[src/rtl/uart_pkg.sv]
// Shared definitions for the uart_rx receiver and its sequencer: FSM encoding and bit-time arithmetic.
package uart_pkg;

   localparam int unsigned BYTE_W   = 8;
   localparam int unsigned DROP_MAX = 255;

   typedef enum logic [2:0] {
      ST_IDLE,
      ST_WAIT_DATA,
      ST_WAIT_END,
      ST_COMMIT,
      ST_ABORT
   } rx_state_e;

   function automatic int unsigned cycles_per_bit(input int unsigned clk_hz, input int unsigned baud);
      return clk_hz / baud;
   endfunction

   function automatic int unsigned watchdog_limit(input int unsigned clk_hz, input int unsigned baud,
                                                  input int unsigned bits);
      return bits * cycles_per_bit(clk_hz, baud);
   endfunction

endpackage

[src/rtl/uart_rx_ctrl_if.sv]
// Valid/ready byte stream carrying received data out of uart_rx_ctrl.
interface uart_rx_ctrl_if;
   import uart_pkg::*;

   logic [BYTE_W-1:0] m_data_o;
   logic              m_valid_o;
   logic              m_ready_i;

   modport master (output m_data_o, output m_valid_o, input m_ready_i);
   modport slave  (input m_data_o, input m_valid_o, output m_ready_i);
endinterface

[src/rtl/uart_rx_fifo.sv]
// Synchronous first-word-fall-through byte FIFO; head byte reads as zero while empty.
module uart_rx_fifo
   import uart_pkg::*;
#(
   parameter int unsigned p_depth = 8
) (
   input  logic                     clk_i,
   input  logic                     rst_n_i,
   input  logic                     push_i,
   input  logic [BYTE_W-1:0]        data_i,
   input  logic                     pop_i,
   output logic [BYTE_W-1:0]        data_o,
   output logic [$clog2(p_depth):0] level_o,
   output logic                     full_o,
   output logic                     empty_o
);
   localparam int unsigned AW = $clog2(p_depth);
   localparam int unsigned LW = AW + 1;

   logic [BYTE_W-1:0] mem_q [p_depth];
   logic [AW-1:0]     wr_ptr_q, wr_ptr_d, rd_ptr_q, rd_ptr_d;
   logic [LW-1:0]     level_q, level_d;
   logic              push_ok, pop_ok;

   always_comb begin
      full_o   = (level_q == LW'(p_depth));
      empty_o  = (level_q == '0);
      push_ok  = push_i & ~full_o;
      pop_ok   = pop_i & ~empty_o;
      wr_ptr_d = push_ok ? wr_ptr_q + AW'(1) : wr_ptr_q;
      rd_ptr_d = pop_ok ? rd_ptr_q + AW'(1) : rd_ptr_q;
      level_d  = level_q;
      if (push_ok && !pop_ok) begin
         level_d = level_q + LW'(1);
      end else if (pop_ok && !push_ok) begin
         level_d = level_q - LW'(1);
      end
      data_o  = empty_o ? '0 : mem_q[rd_ptr_q];
      level_o = level_q;
   end

   always_ff @(posedge clk_i or negedge rst_n_i) begin
      if (!rst_n_i) begin
         wr_ptr_q <= '0;
         rd_ptr_q <= '0;
         level_q  <= '0;
      end else begin
         wr_ptr_q <= wr_ptr_d;
         rd_ptr_q <= rd_ptr_d;
         level_q  <= level_d;
      end
   end

   // Storage needs no reset: the head is masked while empty.
   always_ff @(posedge clk_i) begin
      if (push_ok) begin
         mem_q[wr_ptr_q] <= data_i;
      end
   end

endmodule

[src/rtl/uart_rx_ctrl.sv]
// Sequencer for one uart_rx: gates its enable on FIFO room, applies config between frames,
// judges each frame after it ends, and forwards good bytes through a FWFT FIFO.
//
// state         | meaning
// ST_IDLE       | between frames; enable allowed when FIFO has room, config may load
// ST_WAIT_DATA  | start accepted by uart_rx, waiting for the byte
// ST_WAIT_END   | byte held, collecting error flags until the frame ends
// ST_COMMIT     | push a clean byte, or count a bad frame
// ST_ABORT      | watchdog expired; pulse uart_rx reset and count the loss
module uart_rx_ctrl
   import uart_pkg::*;
#(
   parameter int unsigned p_clk_speed_hz = 50_000_000,
   parameter int unsigned p_baud_rate    = 9_600,
   parameter int unsigned p_fifo_depth   = 8,
   parameter int unsigned p_timeout_bits = 12
) (
   input  logic                          clk_i,
   input  logic                          rst_n_i,
   input  logic                          en_i,
   input  logic                          parity_en_i,
   input  logic                          parity_sel_i,
   input  logic                          clr_i,
   output logic                          rx_rst_n_o,
   output logic                          rx_enable_o,
   output logic                          rx_parity_en_o,
   output logic                          rx_parity_sel_o,
   input  logic [BYTE_W-1:0]             rx_data_i,
   input  logic                          rx_busy_i,
   input  logic                          rx_data_ready_i,
   input  logic                          rx_parity_err_i,
   input  logic                          rx_framing_err_i,
   uart_rx_ctrl_if.master                m_if,
   output logic [$clog2(p_fifo_depth):0] level_o,
   output logic [7:0]                    drop_cnt_o,
   output logic [1:0]                    err_flags_o,
   output logic                          timeout_o
);
   localparam int unsigned LIMIT = watchdog_limit(p_clk_speed_hz, p_baud_rate, p_timeout_bits);
   localparam int unsigned TW    = $clog2(LIMIT + 1);

   rx_state_e         state_q, state_d;
   logic [TW-1:0]     timer_q, timer_d;
   logic              dr_q, dr_d, run_q, run_d;
   logic [BYTE_W-1:0] hold_q, hold_d;
   logic [1:0]        err_acc_q, err_acc_d;
   logic              par_en_q, par_en_d, par_sel_q, par_sel_d;
   logic [7:0]        drop_q, drop_d;
   logic [1:0]        flags_q, flags_d;
   logic              timeout_q, timeout_d;
   logic              dr_rise, tmo, push, drop_inc;
   logic              fifo_full, fifo_empty;

   uart_rx_fifo #(.p_depth(p_fifo_depth)) u_fifo (
      .clk_i   (clk_i),
      .rst_n_i (rst_n_i),
      .push_i  (push),
      .data_i  (hold_q),
      .pop_i   (m_if.m_ready_i),
      .data_o  (m_if.m_data_o),
      .level_o (level_o),
      .full_o  (fifo_full),
      .empty_o (fifo_empty)
   );

   assign m_if.m_valid_o = ~fifo_empty;

   always_comb begin
      state_d   = state_q;
      timer_d   = timer_q - TW'(1);
      dr_d      = rx_data_ready_i;
      run_d     = 1'b1;
      hold_d    = hold_q;
      err_acc_d = err_acc_q;
      par_en_d  = par_en_q;
      par_sel_d = par_sel_q;
      push      = 1'b0;
      dr_rise   = rx_data_ready_i & ~dr_q;
      tmo       = (timer_q == '0);

      unique case (state_q)
         ST_IDLE: begin
            timer_d = TW'(LIMIT - 1);
            if (rx_busy_i) begin
               state_d = ST_WAIT_DATA;
            end else begin
               par_en_d  = parity_en_i;
               par_sel_d = parity_sel_i;
            end
         end
         ST_WAIT_DATA: begin
            if (dr_rise) begin
               hold_d    = rx_data_i;
               err_acc_d = '0;
               state_d   = ST_WAIT_END;
            end else if (!rx_busy_i) begin
               state_d = ST_IDLE;
            end else if (tmo) begin
               state_d = ST_ABORT;
            end
         end
         ST_WAIT_END: begin
            err_acc_d = err_acc_q | {rx_framing_err_i, rx_parity_err_i};
            if (!rx_busy_i) begin
               state_d = ST_COMMIT;
            end else if (tmo) begin
               state_d = ST_ABORT;
            end
         end
         ST_COMMIT: begin
            push    = (err_acc_q == '0);
            state_d = ST_IDLE;
         end
         ST_ABORT: state_d = ST_IDLE;
         default:  state_d = ST_IDLE;
      endcase

      // A clean byte meeting a full FIFO is lost like a bad frame.
      drop_inc  = ((state_q == ST_COMMIT) && ((err_acc_q != '0) || fifo_full)) || (state_q == ST_ABORT);
      drop_d    = clr_i ? '0 : ((drop_inc && (drop_q != 8'(DROP_MAX))) ? drop_q + 8'd1 : drop_q);
      flags_d   = clr_i ? '0 : ((state_q == ST_COMMIT) ? (flags_q | err_acc_q) : flags_q);
      timeout_d = clr_i ? 1'b0 : (timeout_q | (state_q == ST_ABORT));

      rx_rst_n_o      = run_q & (state_q != ST_ABORT);
      rx_enable_o     = run_q & (state_q == ST_IDLE) & en_i & ~fifo_full;
      rx_parity_en_o  = par_en_q;
      rx_parity_sel_o = par_sel_q;
      drop_cnt_o      = drop_q;
      err_flags_o     = flags_q;
      timeout_o       = timeout_q;
   end

   always_ff @(posedge clk_i or negedge rst_n_i) begin
      if (!rst_n_i) begin
         state_q   <= ST_IDLE;
         timer_q   <= '0;
         dr_q      <= 1'b0;
         run_q     <= 1'b0;
         hold_q    <= '0;
         err_acc_q <= '0;
         par_en_q  <= 1'b0;
         par_sel_q <= 1'b0;
         drop_q    <= '0;
         flags_q   <= '0;
         timeout_q <= 1'b0;
      end else begin
         state_q   <= state_d;
         timer_q   <= timer_d;
         dr_q      <= dr_d;
         run_q     <= run_d;
         hold_q    <= hold_d;
         err_acc_q <= err_acc_d;
         par_en_q  <= par_en_d;
         par_sel_q <= par_sel_d;
         drop_q    <= drop_d;
         flags_q   <= flags_d;
         timeout_q <= timeout_d;
      end
   end

endmodule

[src/flat_wrapper.sv]
// flat-port wrapper written by rule: the top's interface ports become plain ports
module uart_rx_ctrl_flat import uart_pkg::*;
#(
   parameter int unsigned p_clk_speed_hz = 50_000_000,
   parameter int unsigned p_baud_rate    = 9_600,
   parameter int unsigned p_fifo_depth   = 8,
   parameter int unsigned p_timeout_bits = 12
)
  (clk_i, rst_n_i, en_i, parity_en_i, parity_sel_i, clr_i, rx_rst_n_o, rx_enable_o, rx_parity_en_o, rx_parity_sel_o, rx_data_i, rx_busy_i, rx_data_ready_i, rx_parity_err_i, rx_framing_err_i, level_o, drop_cnt_o, err_flags_o, timeout_o, m_if_m_data_o, m_if_m_valid_o, m_if_m_ready_i);
  uart_rx_ctrl_if m_if_i ();
  input  logic clk_i;
  input  logic rst_n_i;
  input  logic en_i;
  input  logic parity_en_i;
  input  logic parity_sel_i;
  input  logic clr_i;
  output logic rx_rst_n_o;
  output logic rx_enable_o;
  output logic rx_parity_en_o;
  output logic rx_parity_sel_o;
  input  logic [BYTE_W-1:0] rx_data_i;
  input  logic rx_busy_i;
  input  logic rx_data_ready_i;
  input  logic rx_parity_err_i;
  input  logic rx_framing_err_i;
  output logic [$clog2(p_fifo_depth):0] level_o;
  output logic [7:0] drop_cnt_o;
  output logic [1:0] err_flags_o;
  output logic timeout_o;
  output wire logic [$bits(m_if_i.m_data_o)-1:0] m_if_m_data_o;
  output wire logic [$bits(m_if_i.m_valid_o)-1:0] m_if_m_valid_o;
  input wire logic [$bits(m_if_i.m_ready_i)-1:0] m_if_m_ready_i;
  assign m_if_m_data_o = m_if_i.m_data_o;
  assign m_if_m_valid_o = m_if_i.m_valid_o;
  assign m_if_i.m_ready_i = m_if_m_ready_i;
  uart_rx_ctrl #(.p_clk_speed_hz(p_clk_speed_hz), .p_baud_rate(p_baud_rate), .p_fifo_depth(p_fifo_depth), .p_timeout_bits(p_timeout_bits)) u_core (.clk_i(clk_i), .rst_n_i(rst_n_i), .en_i(en_i), .parity_en_i(parity_en_i), .parity_sel_i(parity_sel_i), .clr_i(clr_i), .rx_rst_n_o(rx_rst_n_o), .rx_enable_o(rx_enable_o), .rx_parity_en_o(rx_parity_en_o), .rx_parity_sel_o(rx_parity_sel_o), .rx_data_i(rx_data_i), .rx_busy_i(rx_busy_i), .rx_data_ready_i(rx_data_ready_i), .rx_parity_err_i(rx_parity_err_i), .rx_framing_err_i(rx_framing_err_i), .m_if(m_if_i), .level_o(level_o), .drop_cnt_o(drop_cnt_o), .err_flags_o(err_flags_o), .timeout_o(timeout_o));
endmodule
[config.mk]
export PLATFORM = asap7
export DESIGN_NAME = uart_rx_ctrl_flat
export DESIGN_NICKNAME = d
export VERILOG_FILES = /design/src/rtl/uart_pkg.sv /design/src/rtl/uart_rx_ctrl_if.sv /design/src/rtl/uart_rx_fifo.sv /design/src/rtl/uart_rx_ctrl.sv /design/src/flat_wrapper.sv
export SDC_FILE = /design/constraint.sdc
export NUM_CORES = 1
export LEC_CHECK = 0
export ABC_AREA = 1
export BUFFER_PORTS_ARGS = -buffer_cell BUFx2_ASAP7_75t_R
export CELL_PAD_IN_SITES_DETAIL_PLACEMENT = 0
export CELL_PAD_IN_SITES_GLOBAL_PLACEMENT = 1
export CORE_MARGIN = 1.2
export CORE_UTILIZATION = 35
export CORNER = TC
export DETAILED_ROUTE_END_ITERATION = 12
export PLACE_DENSITY_LB_ADDON = 0.2
export SLEW_MARGIN = 30
export SYNTH_ARGS = -nofsm -noshare
export SYNTH_HDL_FRONTEND = slang
export SYNTH_HIERARCHICAL = 1
export SYNTH_MINIMUM_KEEP_SIZE = 0
export SYNTH_SLANG_ARGS = --single-unit
[constraint.sdc]
# times in ps, capacitances in fF
create_clock -name clk_i -period 510 [get_ports clk_i]
set_clock_uncertainty 15 [all_clocks]
set_input_delay 102 -clock clk_i [delete_from_list [all_inputs] [get_ports clk_i]]
set_output_delay 102 -clock clk_i [all_outputs]
set_load 5 [all_outputs]
==> results_dict.tcl, run 1 <==
set metrics [dict create \
    syn_avg_cell_area_um2 0.135 \
    finalHoldViolCount 0 \
    place_area_um2 98.7 \
    final_antenna_net_count 0 \
    crit_type "reg2out" \
    core_um2 258 \
    layout.nets 797 \
    grt_max_degree 55 \
    drive_gt1_share_pct 21.3 \
    drc 0 \
    start_util_pct 35.8 \
    synth_area_um2 92.4 \
    worstSetupEndpointType "output pin" \
    cts_max_level 4 \
    tns_ps 0 \
    fp-row-count 59 \
    netlist_instances 685 \
    wl_um 1850 \
    routed.top_layer "M5" \
    port_buffers 46 \
    postCtsSetupBuffers 0 \
    grt_first_pass_wirelength_um 2950 \
    cts_tree "built" \
    avgViaCountPerCell 6.55 \
    fmax_mhz 2050 \
    crit_path_start_kind "register" \
    die_w_um 18.6 \
    clk-insertion-delay-late_ps 84 \
    fin_crit_ps 489 \
    finalSetupViolCount 0 \
    grtUsageTotal_pct 6.68 \
    yosys_warnings 34 \
    hpwl_um 1280 \
    drtPass1Iterations 4 \
    yosysSeqAreaShare_pct 42.4 \
    ys_ff_latch 118 \
    grt_overflow 0 \
    m4WireLength_um 127 \
    layout_common_cells "AO21x1, INVx1, NOR2x1, DFFHQNx1, OR3x1" \
    path_clk_slew_ps 15 \
    layout_commonest_cell "AO21x1" \
    n_antenna_cell 0 \
    crit_fanout 19 \
    fin_crit_sh_pct 95.9 \
    ios 47 \
    clk_path_buf_depth 2 \
    outcome "complete, no violations" \
    vias 5944 \
    wl_per_cell_um 2.04 \
    clockRootBuffer "BUFx4" \
    wl_m2_um 755 \
    drv_cap 0 \
    slew-limit-headroom_pct 40.7 \
    peakVddDrop_mv 4.47 \
    cts_buffers 17 \
    clock_sinks 118 \
    power_density_nw_per_um2 13700 \
    leakage_nw 78.5 \
    dieHeight_um 18.6 \
    die_area_um2 348 \
    place_congestion 0.518 \
    slew_violations 0 \
    worst_pin_slew_ps 190 \
    hold_class "in2reg" \
    crit_arrival_ps 372 \
    rsz0062_at_grt "false" \
    route.m3.wl_um 938 \
    drt_iter0_markers 164 \
    fin_area_um2 104 \
    cp.required_ps 393 \
    synthDistinctLibCells 34 \
    syn2layout_area_growth_pct 12.5 \
    grt_pass1_vias 5761 \
]
flip-flops by register name, summed over array words and instances (netlist names):
signal and cells:
u_core/dr_q 1, u_core/drop_cnt_o 8, u_core/err_acc_q 2, u_core/err_flags_o 2
u_core/hold_q 8, u_core/run_q 1, u_core/rx_parity_en_o 1, u_core/rx_parity_sel_o 1
u_core/state_q 3, u_core/timeout_o 1, u_core/timer_q 16, u_core/u_fifo/level_o 4
u_core/u_fifo/mem_q 64, u_core/u_fifo/rd_ptr_q 3, u_core/u_fifo/wr_ptr_q 3
power breakdown:
group / leakage (nW) / switching (mW) / internal [mW]
registers: 23.1 / 0.0793 / 0.417
clock network: 7.16 / 0.130 / 0.170
logic: 48.2 / 0.392 / 0.241
metal layers:
layer | vias up | track usage, %
M5 | 0 | 1.53
M1 | 2368 | -
M3 | 208 | 13.6
M6 | 0 | 0
M2 | 3344 | 15.2
M7 | - | 0
M4 | 24 | 2.30
area by class of cell:
class                      instances  area [um^2]
fill                            1308          154
multi-input combinational        451         46.1
sequential                       118         39.1
clock buffer                      20         3.92
inverter                          84         3.91
timing repair buffer              50         3.72
tap                              118         3.44
tie                               55         2.41
clock inverter                    12         1.33
path summary, 6_finish.rpt:
path	cells past startpoint	to	slack, ps	start
setup / recovery	8	m_if_m_data_o[0]	21	u_core/u_fifo/rd_ptr_q[1]
hold / removal	1	u_core/dr_q	9	rx_data_ready_i
setup reg to reg	9	u_core/u_fifo/mem_q[1][1]	97	u_core/state_q[0]
hold reg to reg	1	u_core/timer_q[15]	41	u_core/timer_q[15]
max in group asynchronous	1	u_core/timer_q[3]	399	rst_n_i
min in group asynchronous	1	u_core/drop_cnt_o[4]	20	rst_n_i
per-stage QoR:
step / worst slack (ps) / util [%] / hold WS [ps] / instances / total power [mW]
finish: 21.1 / 40.3 / 8.85 / 908 / 1.43
global route: 2.38 / 40.3 / 3.01 / 908 / 1.48
CTS: 6.00 / 40.3 / 5.57 / 908 / 1.44
detailed placement: 96.8 / 38.2 / 41.7 / 876 / 1.14
global placement: 98.7 / 38.2 / 40.8 / 876 / 1.14
floorplan: 133 / - / 39.5 / 738 / 1.05
worst max-delay path: stages (launching register included):
cell         delay [ps]
DFFASRHQNx1          68
INVx1                13
BUFx3                33
NAND2x1              58
OA21x2               41
OAI21x1              12
OAI21x1              18
NOR2x1               14
BUFx2                29
logic make-up after synthesis:
logic type	share of synthesized area (%)
compound gates	21.9
other cells	0.0947
buf+inv	7.65
flops	42.4
xor+xnor	1.74
simple gates	26.1
fa+ha+maj	0.221
what timing repair did:
| action | 4_1_cts | 5_1_grt |
|---|---|---|
| endpoints found under the setup margin | 0 | 5 |
| gates resized for setup | 0 | 2 |
| hold buffers | 0 | 0 |
cell usage after synthesis:
cell         instances  area [um^2]
AND2x2              14         1.22
AND3x1              13         1.14
AND3x2               1        0.102
AND3x4               1        0.204
AND4x1               3        0.306
AO21x1              94         8.22
AO21x2               5        0.510
AOI211x1             8         1.40
AOI21x1             36         4.20
BUFx12f              1        0.262
BUFx2               17         1.24
BUFx3                1       0.0875
BUFx6f              11         1.60
DFFASRHQNx1         54         20.5
DFFHQNx1            64         18.7
FAx1                 1        0.204
INVx1               77         3.37
INVx2                4        0.233
INVx3                1       0.0729
INVx4                1       0.0875
INVx6                1        0.117
NAND2x1             51         4.46
NAND2x2             25         3.65
NAND3x1              7         1.12
NOR2x1              64         5.60
NOR2x2               6        0.875
NOR3x1               2        0.321
OA21x2              14         1.43
OAI21x1             38         4.43
OR2x2                1       0.0875
OR3x1               56         4.90
OR4x1                1        0.102
TIEHIx1              2       0.0875
XOR2x2              10         1.60
(Power assumes the default switching activity.)
==> inputs of run 2 (changes only) <==
==> constraint.sdc (replaced) <==
# times in ps, capacitances in fF
create_clock -name clk_i -period 530 [get_ports clk_i]
set_clock_uncertainty 15 [all_clocks]
set_input_delay 106 -clock clk_i [delete_from_list [all_inputs] [get_ports clk_i]]
set_output_delay 106 -clock clk_i [all_outputs]
set_load 5 [all_outputs]
==> results_dict.tcl, run 2 (synthesis gave the netlist of run 1 again) <==
set metrics [dict create \
    wl_m2_um 765 \
    drc 0 \
    hold_class "in2reg" \
    clk_path_buf_depth 2 \
    nFillCells 1281 \
    cts_max_level 4 \
    wl_per_cell_um 2.05 \
    grt_overflow 0 \
    syn2layout_area_growth_pct 12.5 \
    post_cts_resized 0 \
    n_antenna_cell 0 \
    drt_iter0_markers 154 \
    start_util_pct 35.8 \
    finalSetupViolCount 0 \
    hpwl_um 1310 \
    reg2reg_depth 9 \
    dp.cells 876 \
    finalHoldViolCount 0 \
    worst_pin_slew_ps 158 \
    die_w_um 18.6 \
    die_area_um2 348 \
    grt_max_degree 35 \
    worstPathCellList "INVx1, BUFx3, NAND2x1, OA21x2, OAI21x1, OAI21x1, NOR2x1, BUFx2" \
    route.m3.wl_um 938 \
    place_congestion 0.521 \
    timing.rr.end "u_core/u_fifo/mem_q[0][6]" \
    hold_buffers 0 \
    total_power_mw 1.37 \
    vias 5952 \
    fp-row-count 59 \
    power_density_nw_per_um2 13200 \
    wl_um 1860 \
    worstSetupEndpointType "output pin" \
    seq_power_share_pct 34.8 \
    grtUsageTotal_pct 6.73 \
    path_clk_slew_ps 15 \
    drive_gt1_share_pct 21.1 \
    fin_crit_sh_pct 96.3 \
    r2r_start "u_core/state_q[0]" \
    dieHeight_um 18.6 \
    grt_first_pass_wirelength_um 2970 \
    final_antenna_net_count 0 \
    min_from "rx_data_ready_i" \
    slowest_delay_ps 69 \
    hold_depth 1 \
    ios 47 \
    crit_path_start_kind "register" \
    core_um2 258 \
    cpLargestDelayFamily "buffers and inverters" \
    largestRegisters "u_core/u_fifo/mem_q x64, u_core/timer_q x16" \
    slew-limit-headroom_pct 50.5 \
    rsz0062_at_grt "false" \
    cts_tree "built" \
    path_buf_inv 3 \
    drtPass1Iterations 3 \
    crit_arrival_ps 390 \
    leakage_nw 78.5 \
    avgViaCountPerCell 6.56 \
    layout.nets 797 \
    m4WireLength_um 127 \
    drv_cap 0 \
    grt_pass1_vias 5807 \
    crit_fanout 20 \
    cts_buffers 17 \
    tns_ps 0 \
    holdPathEnd "u_core/dr_q" \
    largest_register_ffs 64 \
    reg2reg_slack_ps 121 \
    fmax_mhz 1960 \
    clk-insertion-delay-late_ps 84 \
    clock_power_share_pct 21.1 \
    slowest_stage "NAND2x1" \
    cell_internal_pwr_mw 0.799 \
    crit_path_frequent_cell "OAI21x1" \
    fin_cells 908 \
    clockRootBuffer "BUFx4" \
    layout_commonest_cell "AO21x1" \
    outcome "complete, no violations" \
    largest_register "u_core/u_fifo/mem_q" \
    peakVddDrop_mv 5.07 \
    postCtsSetupBuffers 0 \
    slew_violations 0 \
    p_sw_mw 0.576 \
    fin_crit_ps 511 \
    port_buffers 46 \
    crit_type "reg2out" \
    power.share.switching_pct 41.9 \
    cp.required_ps 409 \
    clock_sinks 118 \
    layout_common_cells "AO21x1, INVx1, NOR2x1, DFFHQNx1, OR3x1" \
    power_frac_comb_pct 44.2 \
]
-- run 2: power groups by stage --
stage | logic [mW] | registers, mW | clock network (mW)
floorplan | 0.537 | 0.469 | 0
global placement | 0.607 | 0.486 | 0
detailed placement | 0.611 | 0.486 | 0
CTS | 0.613 | 0.479 | 0.294
global route | 0.642 | 0.485 | 0.302
finish | 0.607 | 0.478 | 0.289
-- run 2: worst max-delay path by stage --
stage | slack, ps | end | cells after the start | from
floorplan | 153 | u_core/u_fifo/level_o[2] | 11 | u_core/state_q[0]
global placement | 103 | m_if_m_data_o[3] | 7 | u_core/u_fifo/rd_ptr_q[0]
detailed placement | 101 | m_if_m_data_o[0] | 7 | u_core/u_fifo/rd_ptr_q[0]
CTS | 10 | m_if_m_data_o[0] | 7 | u_core/u_fifo/rd_ptr_q[0]
global route | 4 | m_if_m_data_o[5] | 8 | u_core/u_fifo/rd_ptr_q[0]
finish | 19 | m_if_m_data_o[3] | 8 | u_core/u_fifo/rd_ptr_q[0]
-- run 2: routing by layer --
metal	vias up	GRT usage [%]	share of wire, %
M7	-	0	0
M6	0	0	0
M5	0	1.36	1.4
M4	22	2.33	6.8
M3	206	13.7	50
M2	3356	15.4	41
M1	2368	-	-
-- run 2: final cells by class --
class	instances	area, um^2	share of cell area [%]
sequential	118	39.1	37.6
tie	55	2.41	2.31
inverter	84	3.89	3.75
multi-input combinational	451	46.1	44.3
timing repair buffer	50	3.70	3.56
clock inverter	11	1.25	1.21
tap	118	3.44	3.31
clock buffer	21	4.02	3.87
-- run 2: through the flow --
stage / setup slack (ps) / area, um^2 / hold WS, ps / utilization, %
floorplan: 153 / 94.7 / 39.5 / -
global placement: 103 / 98.6 / 40.7 / 38.2
detailed placement: 101 / 98.6 / 41.8 / 38.2
CTS: 10.4 / 104 / 10.0 / 40.3
global route: 4.11 / 104 / 7.38 / 40.3
finish: 19.4 / 104 / 13.2 / 40.3
==> inputs of run 3 (changes only) <==
==> constraint.sdc (replaced) <==
# times in ps, capacitances in fF
create_clock -name clk_i -period 530 [get_ports clk_i]
set_clock_uncertainty 15 [all_clocks]
set_input_delay 26.5 -clock clk_i [delete_from_list [all_inputs] [get_ports clk_i]]
set_output_delay 26.5 -clock clk_i [all_outputs]
set_load 5 [all_outputs]
==> results_dict.tcl, run 3 (synthesis gave the netlist of run 1 again) <==
set metrics [dict create \
    fmax_mhz 2130 \
    fin_crit_sh_pct 88.7 \
    grt_overflow 0 \
    place_area_um2 98.7 \
    path_clk_slew_ps 15 \
    timing.rr.end "u_core/u_fifo/mem_q[0][7]" \
    avgViaCountPerCell 6.59 \
    start_util_pct 35.8 \
    ios 47 \
    hold_class "in2reg" \
    min_from "rx_busy_i" \
    slew_violations 0 \
    finalHoldViolCount 0 \
    crit_fanout 12 \
    fp-row-count 59 \
    cts_buffers 17 \
    grtUsageTotal_pct 7.14 \
    finalSetupViolCount 0 \
    post_cts_resized 0 \
    fin_crit_ps 470 \
    reg2reg_slack_ps 118 \
    peakVddDrop_mv 5.28 \
    port_buffers 46 \
    layout_commonest_cell "BUFx2" \
    cp.required_ps 489 \
    syn2layout_area_growth_pct 18.1 \
    worstPathCellList "INVx1, NOR2x1, INVx1, OAI21x1, OAI21x1, NOR2x1, BUFx2" \
    place_congestion 0.524 \
    postCtsSetupBuffers 0 \
    grt_pass1_vias 6289 \
    largest_register "u_core/u_fifo/mem_q" \
    worst_pin_slew_ps 159 \
    timing.hold.ws_ps 0.804 \
    dp.cells 877 \
    fin_area_um2 109 \
    drv_cap 0 \
    layout_common_cells "BUFx2, AO21x1, INVx1" \
    clk_path_buf_depth 2 \
    die_w_um 18.6 \
    total_power_mw 1.41 \
    power_density_nw_per_um2 13000 \
    leakage_nw 83.4 \
    grt_max_degree 37 \
    tns_ps 0 \
    crit_arrival_ps 428 \
    drtPass1Iterations 4 \
    largest_register_ffs 64 \
    reg2reg_depth 9 \
    crit_path_start_kind "register" \
    fin_cells 974 \
    n_antenna_cell 0 \
    slowest_stage "INVx1" \
    drt_iter0_markers 141 \
    clk-insertion-delay-late_ps 85 \
    hpwl_um 1310 \
    clock_sinks 118 \
    rsz0062_at_grt "false" \
    worstSetupEndpointType "output pin" \
    holdPathEnd "u_core/state_q[1]" \
    core_um2 258 \
    largestRegisters "u_core/u_fifo/mem_q x64, u_core/timer_q x16" \
    clockRootBuffer "BUFx4" \
    vias 6421 \
    slowest_delay_ps 78 \
    wl_um 1950 \
    crit_type "reg2out" \
    layout.nets 863 \
    wl_per_cell_um 2.00 \
    slew-limit-headroom_pct 50.2 \
    r2r_start "u_core/state_q[0]" \
    die_area_um2 348 \
    outcome "complete, no violations" \
    cts_max_level 4 \
    cts_tree "built" \
    drc 0 \
    final_antenna_net_count 0 \
    drive_gt1_share_pct 27.1 \
    dieHeight_um 18.6 \
    hold_depth 6 \
    grt_first_pass_wirelength_um 3200 \
]
## run 3: cell count changes in the layout (fill, tap and decap cells not counted), sizes merged
| cell | delta |
|---|---|
| BUF | +66 |
| INV | -1 |
| CKINVDC | +1 |
## run 3: metrics by stage
step | setup slack [ps] | utilization [%]
after floorplan | 153 | -
after global placement | 133 | 38.3
after detailed placement | 128 | 38.3
after CTS | 54.9 | 42.2
after global routing | 36.1 | 42.3
final | 60.0 | 42.3
## run 3: what timing repair did
item | 4_1_cts | 5_1_grt
hold buffers | 64 | 1
endpoints found under the hold margin | 50 | 1
endpoints found under the setup margin | 0 | 0
## run 3: worst max path at each step
stage / start / to / slack, ps / depth (start not counted)
finish: u_core/u_fifo/rd_ptr_q[0] / m_if_m_data_o[1] / 60 / 7
global route: u_core/u_fifo/rd_ptr_q[0] / m_if_m_data_o[0] / 36 / 7
CTS: u_core/u_fifo/rd_ptr_q[0] / m_if_m_data_o[0] / 55 / 7
detailed placement: u_core/state_q[0] / u_core/u_fifo/mem_q[4][5] / 128 / 9
global placement: u_core/state_q[0] / u_core/u_fifo/mem_q[6][3] / 133 / 9
floorplan: u_core/state_q[0] / u_core/u_fifo/level_o[2] / 153 / 11
## run 3: cell type report
cell class | instances | area [um^2]
clock inverter | 11 | 1.46
timing repair buffer | 116 | 8.53
sequential | 118 | 39.1
multi-input combinational | 451 | 46.1
fill | 1294 | 149
clock buffer | 21 | 4.16
tie | 55 | 2.41
tap | 118 | 3.44
inverter | 84 | 3.88
## run 3: power by group
part / total [mW] / switching (mW) / internal, mW / leakage (nW)
logic: 0.638 / 0.388 / 0.250 / 52.9
clock network: 0.299 / 0.127 / 0.172 / 7.41
registers: 0.477 / 0.0762 / 0.401 / 23.1
total: 1.41 / 0.591 / 0.823 / 83.4
## run 3: critical path: cells and delay by family (launching register included)
family	cells	cell delay [ps]
DFF	1	60
buffers and inverters	3	174
and+or+nand+nor	2	55
AOI/OAI and AO/OA	2	49
## run 3: metal layers
layer / global-route usage [%] / vias to the layer above / wire [um]
M4: 2.35 / 26 / 127
M5: 1.26 / 0 / 29
M3: 14.5 / 259 / 972
M1: - / 2500 / -
M6: 0 / 0 / 0
M7: 0 / - / 0
M2: 16.6 / 3636 / 822
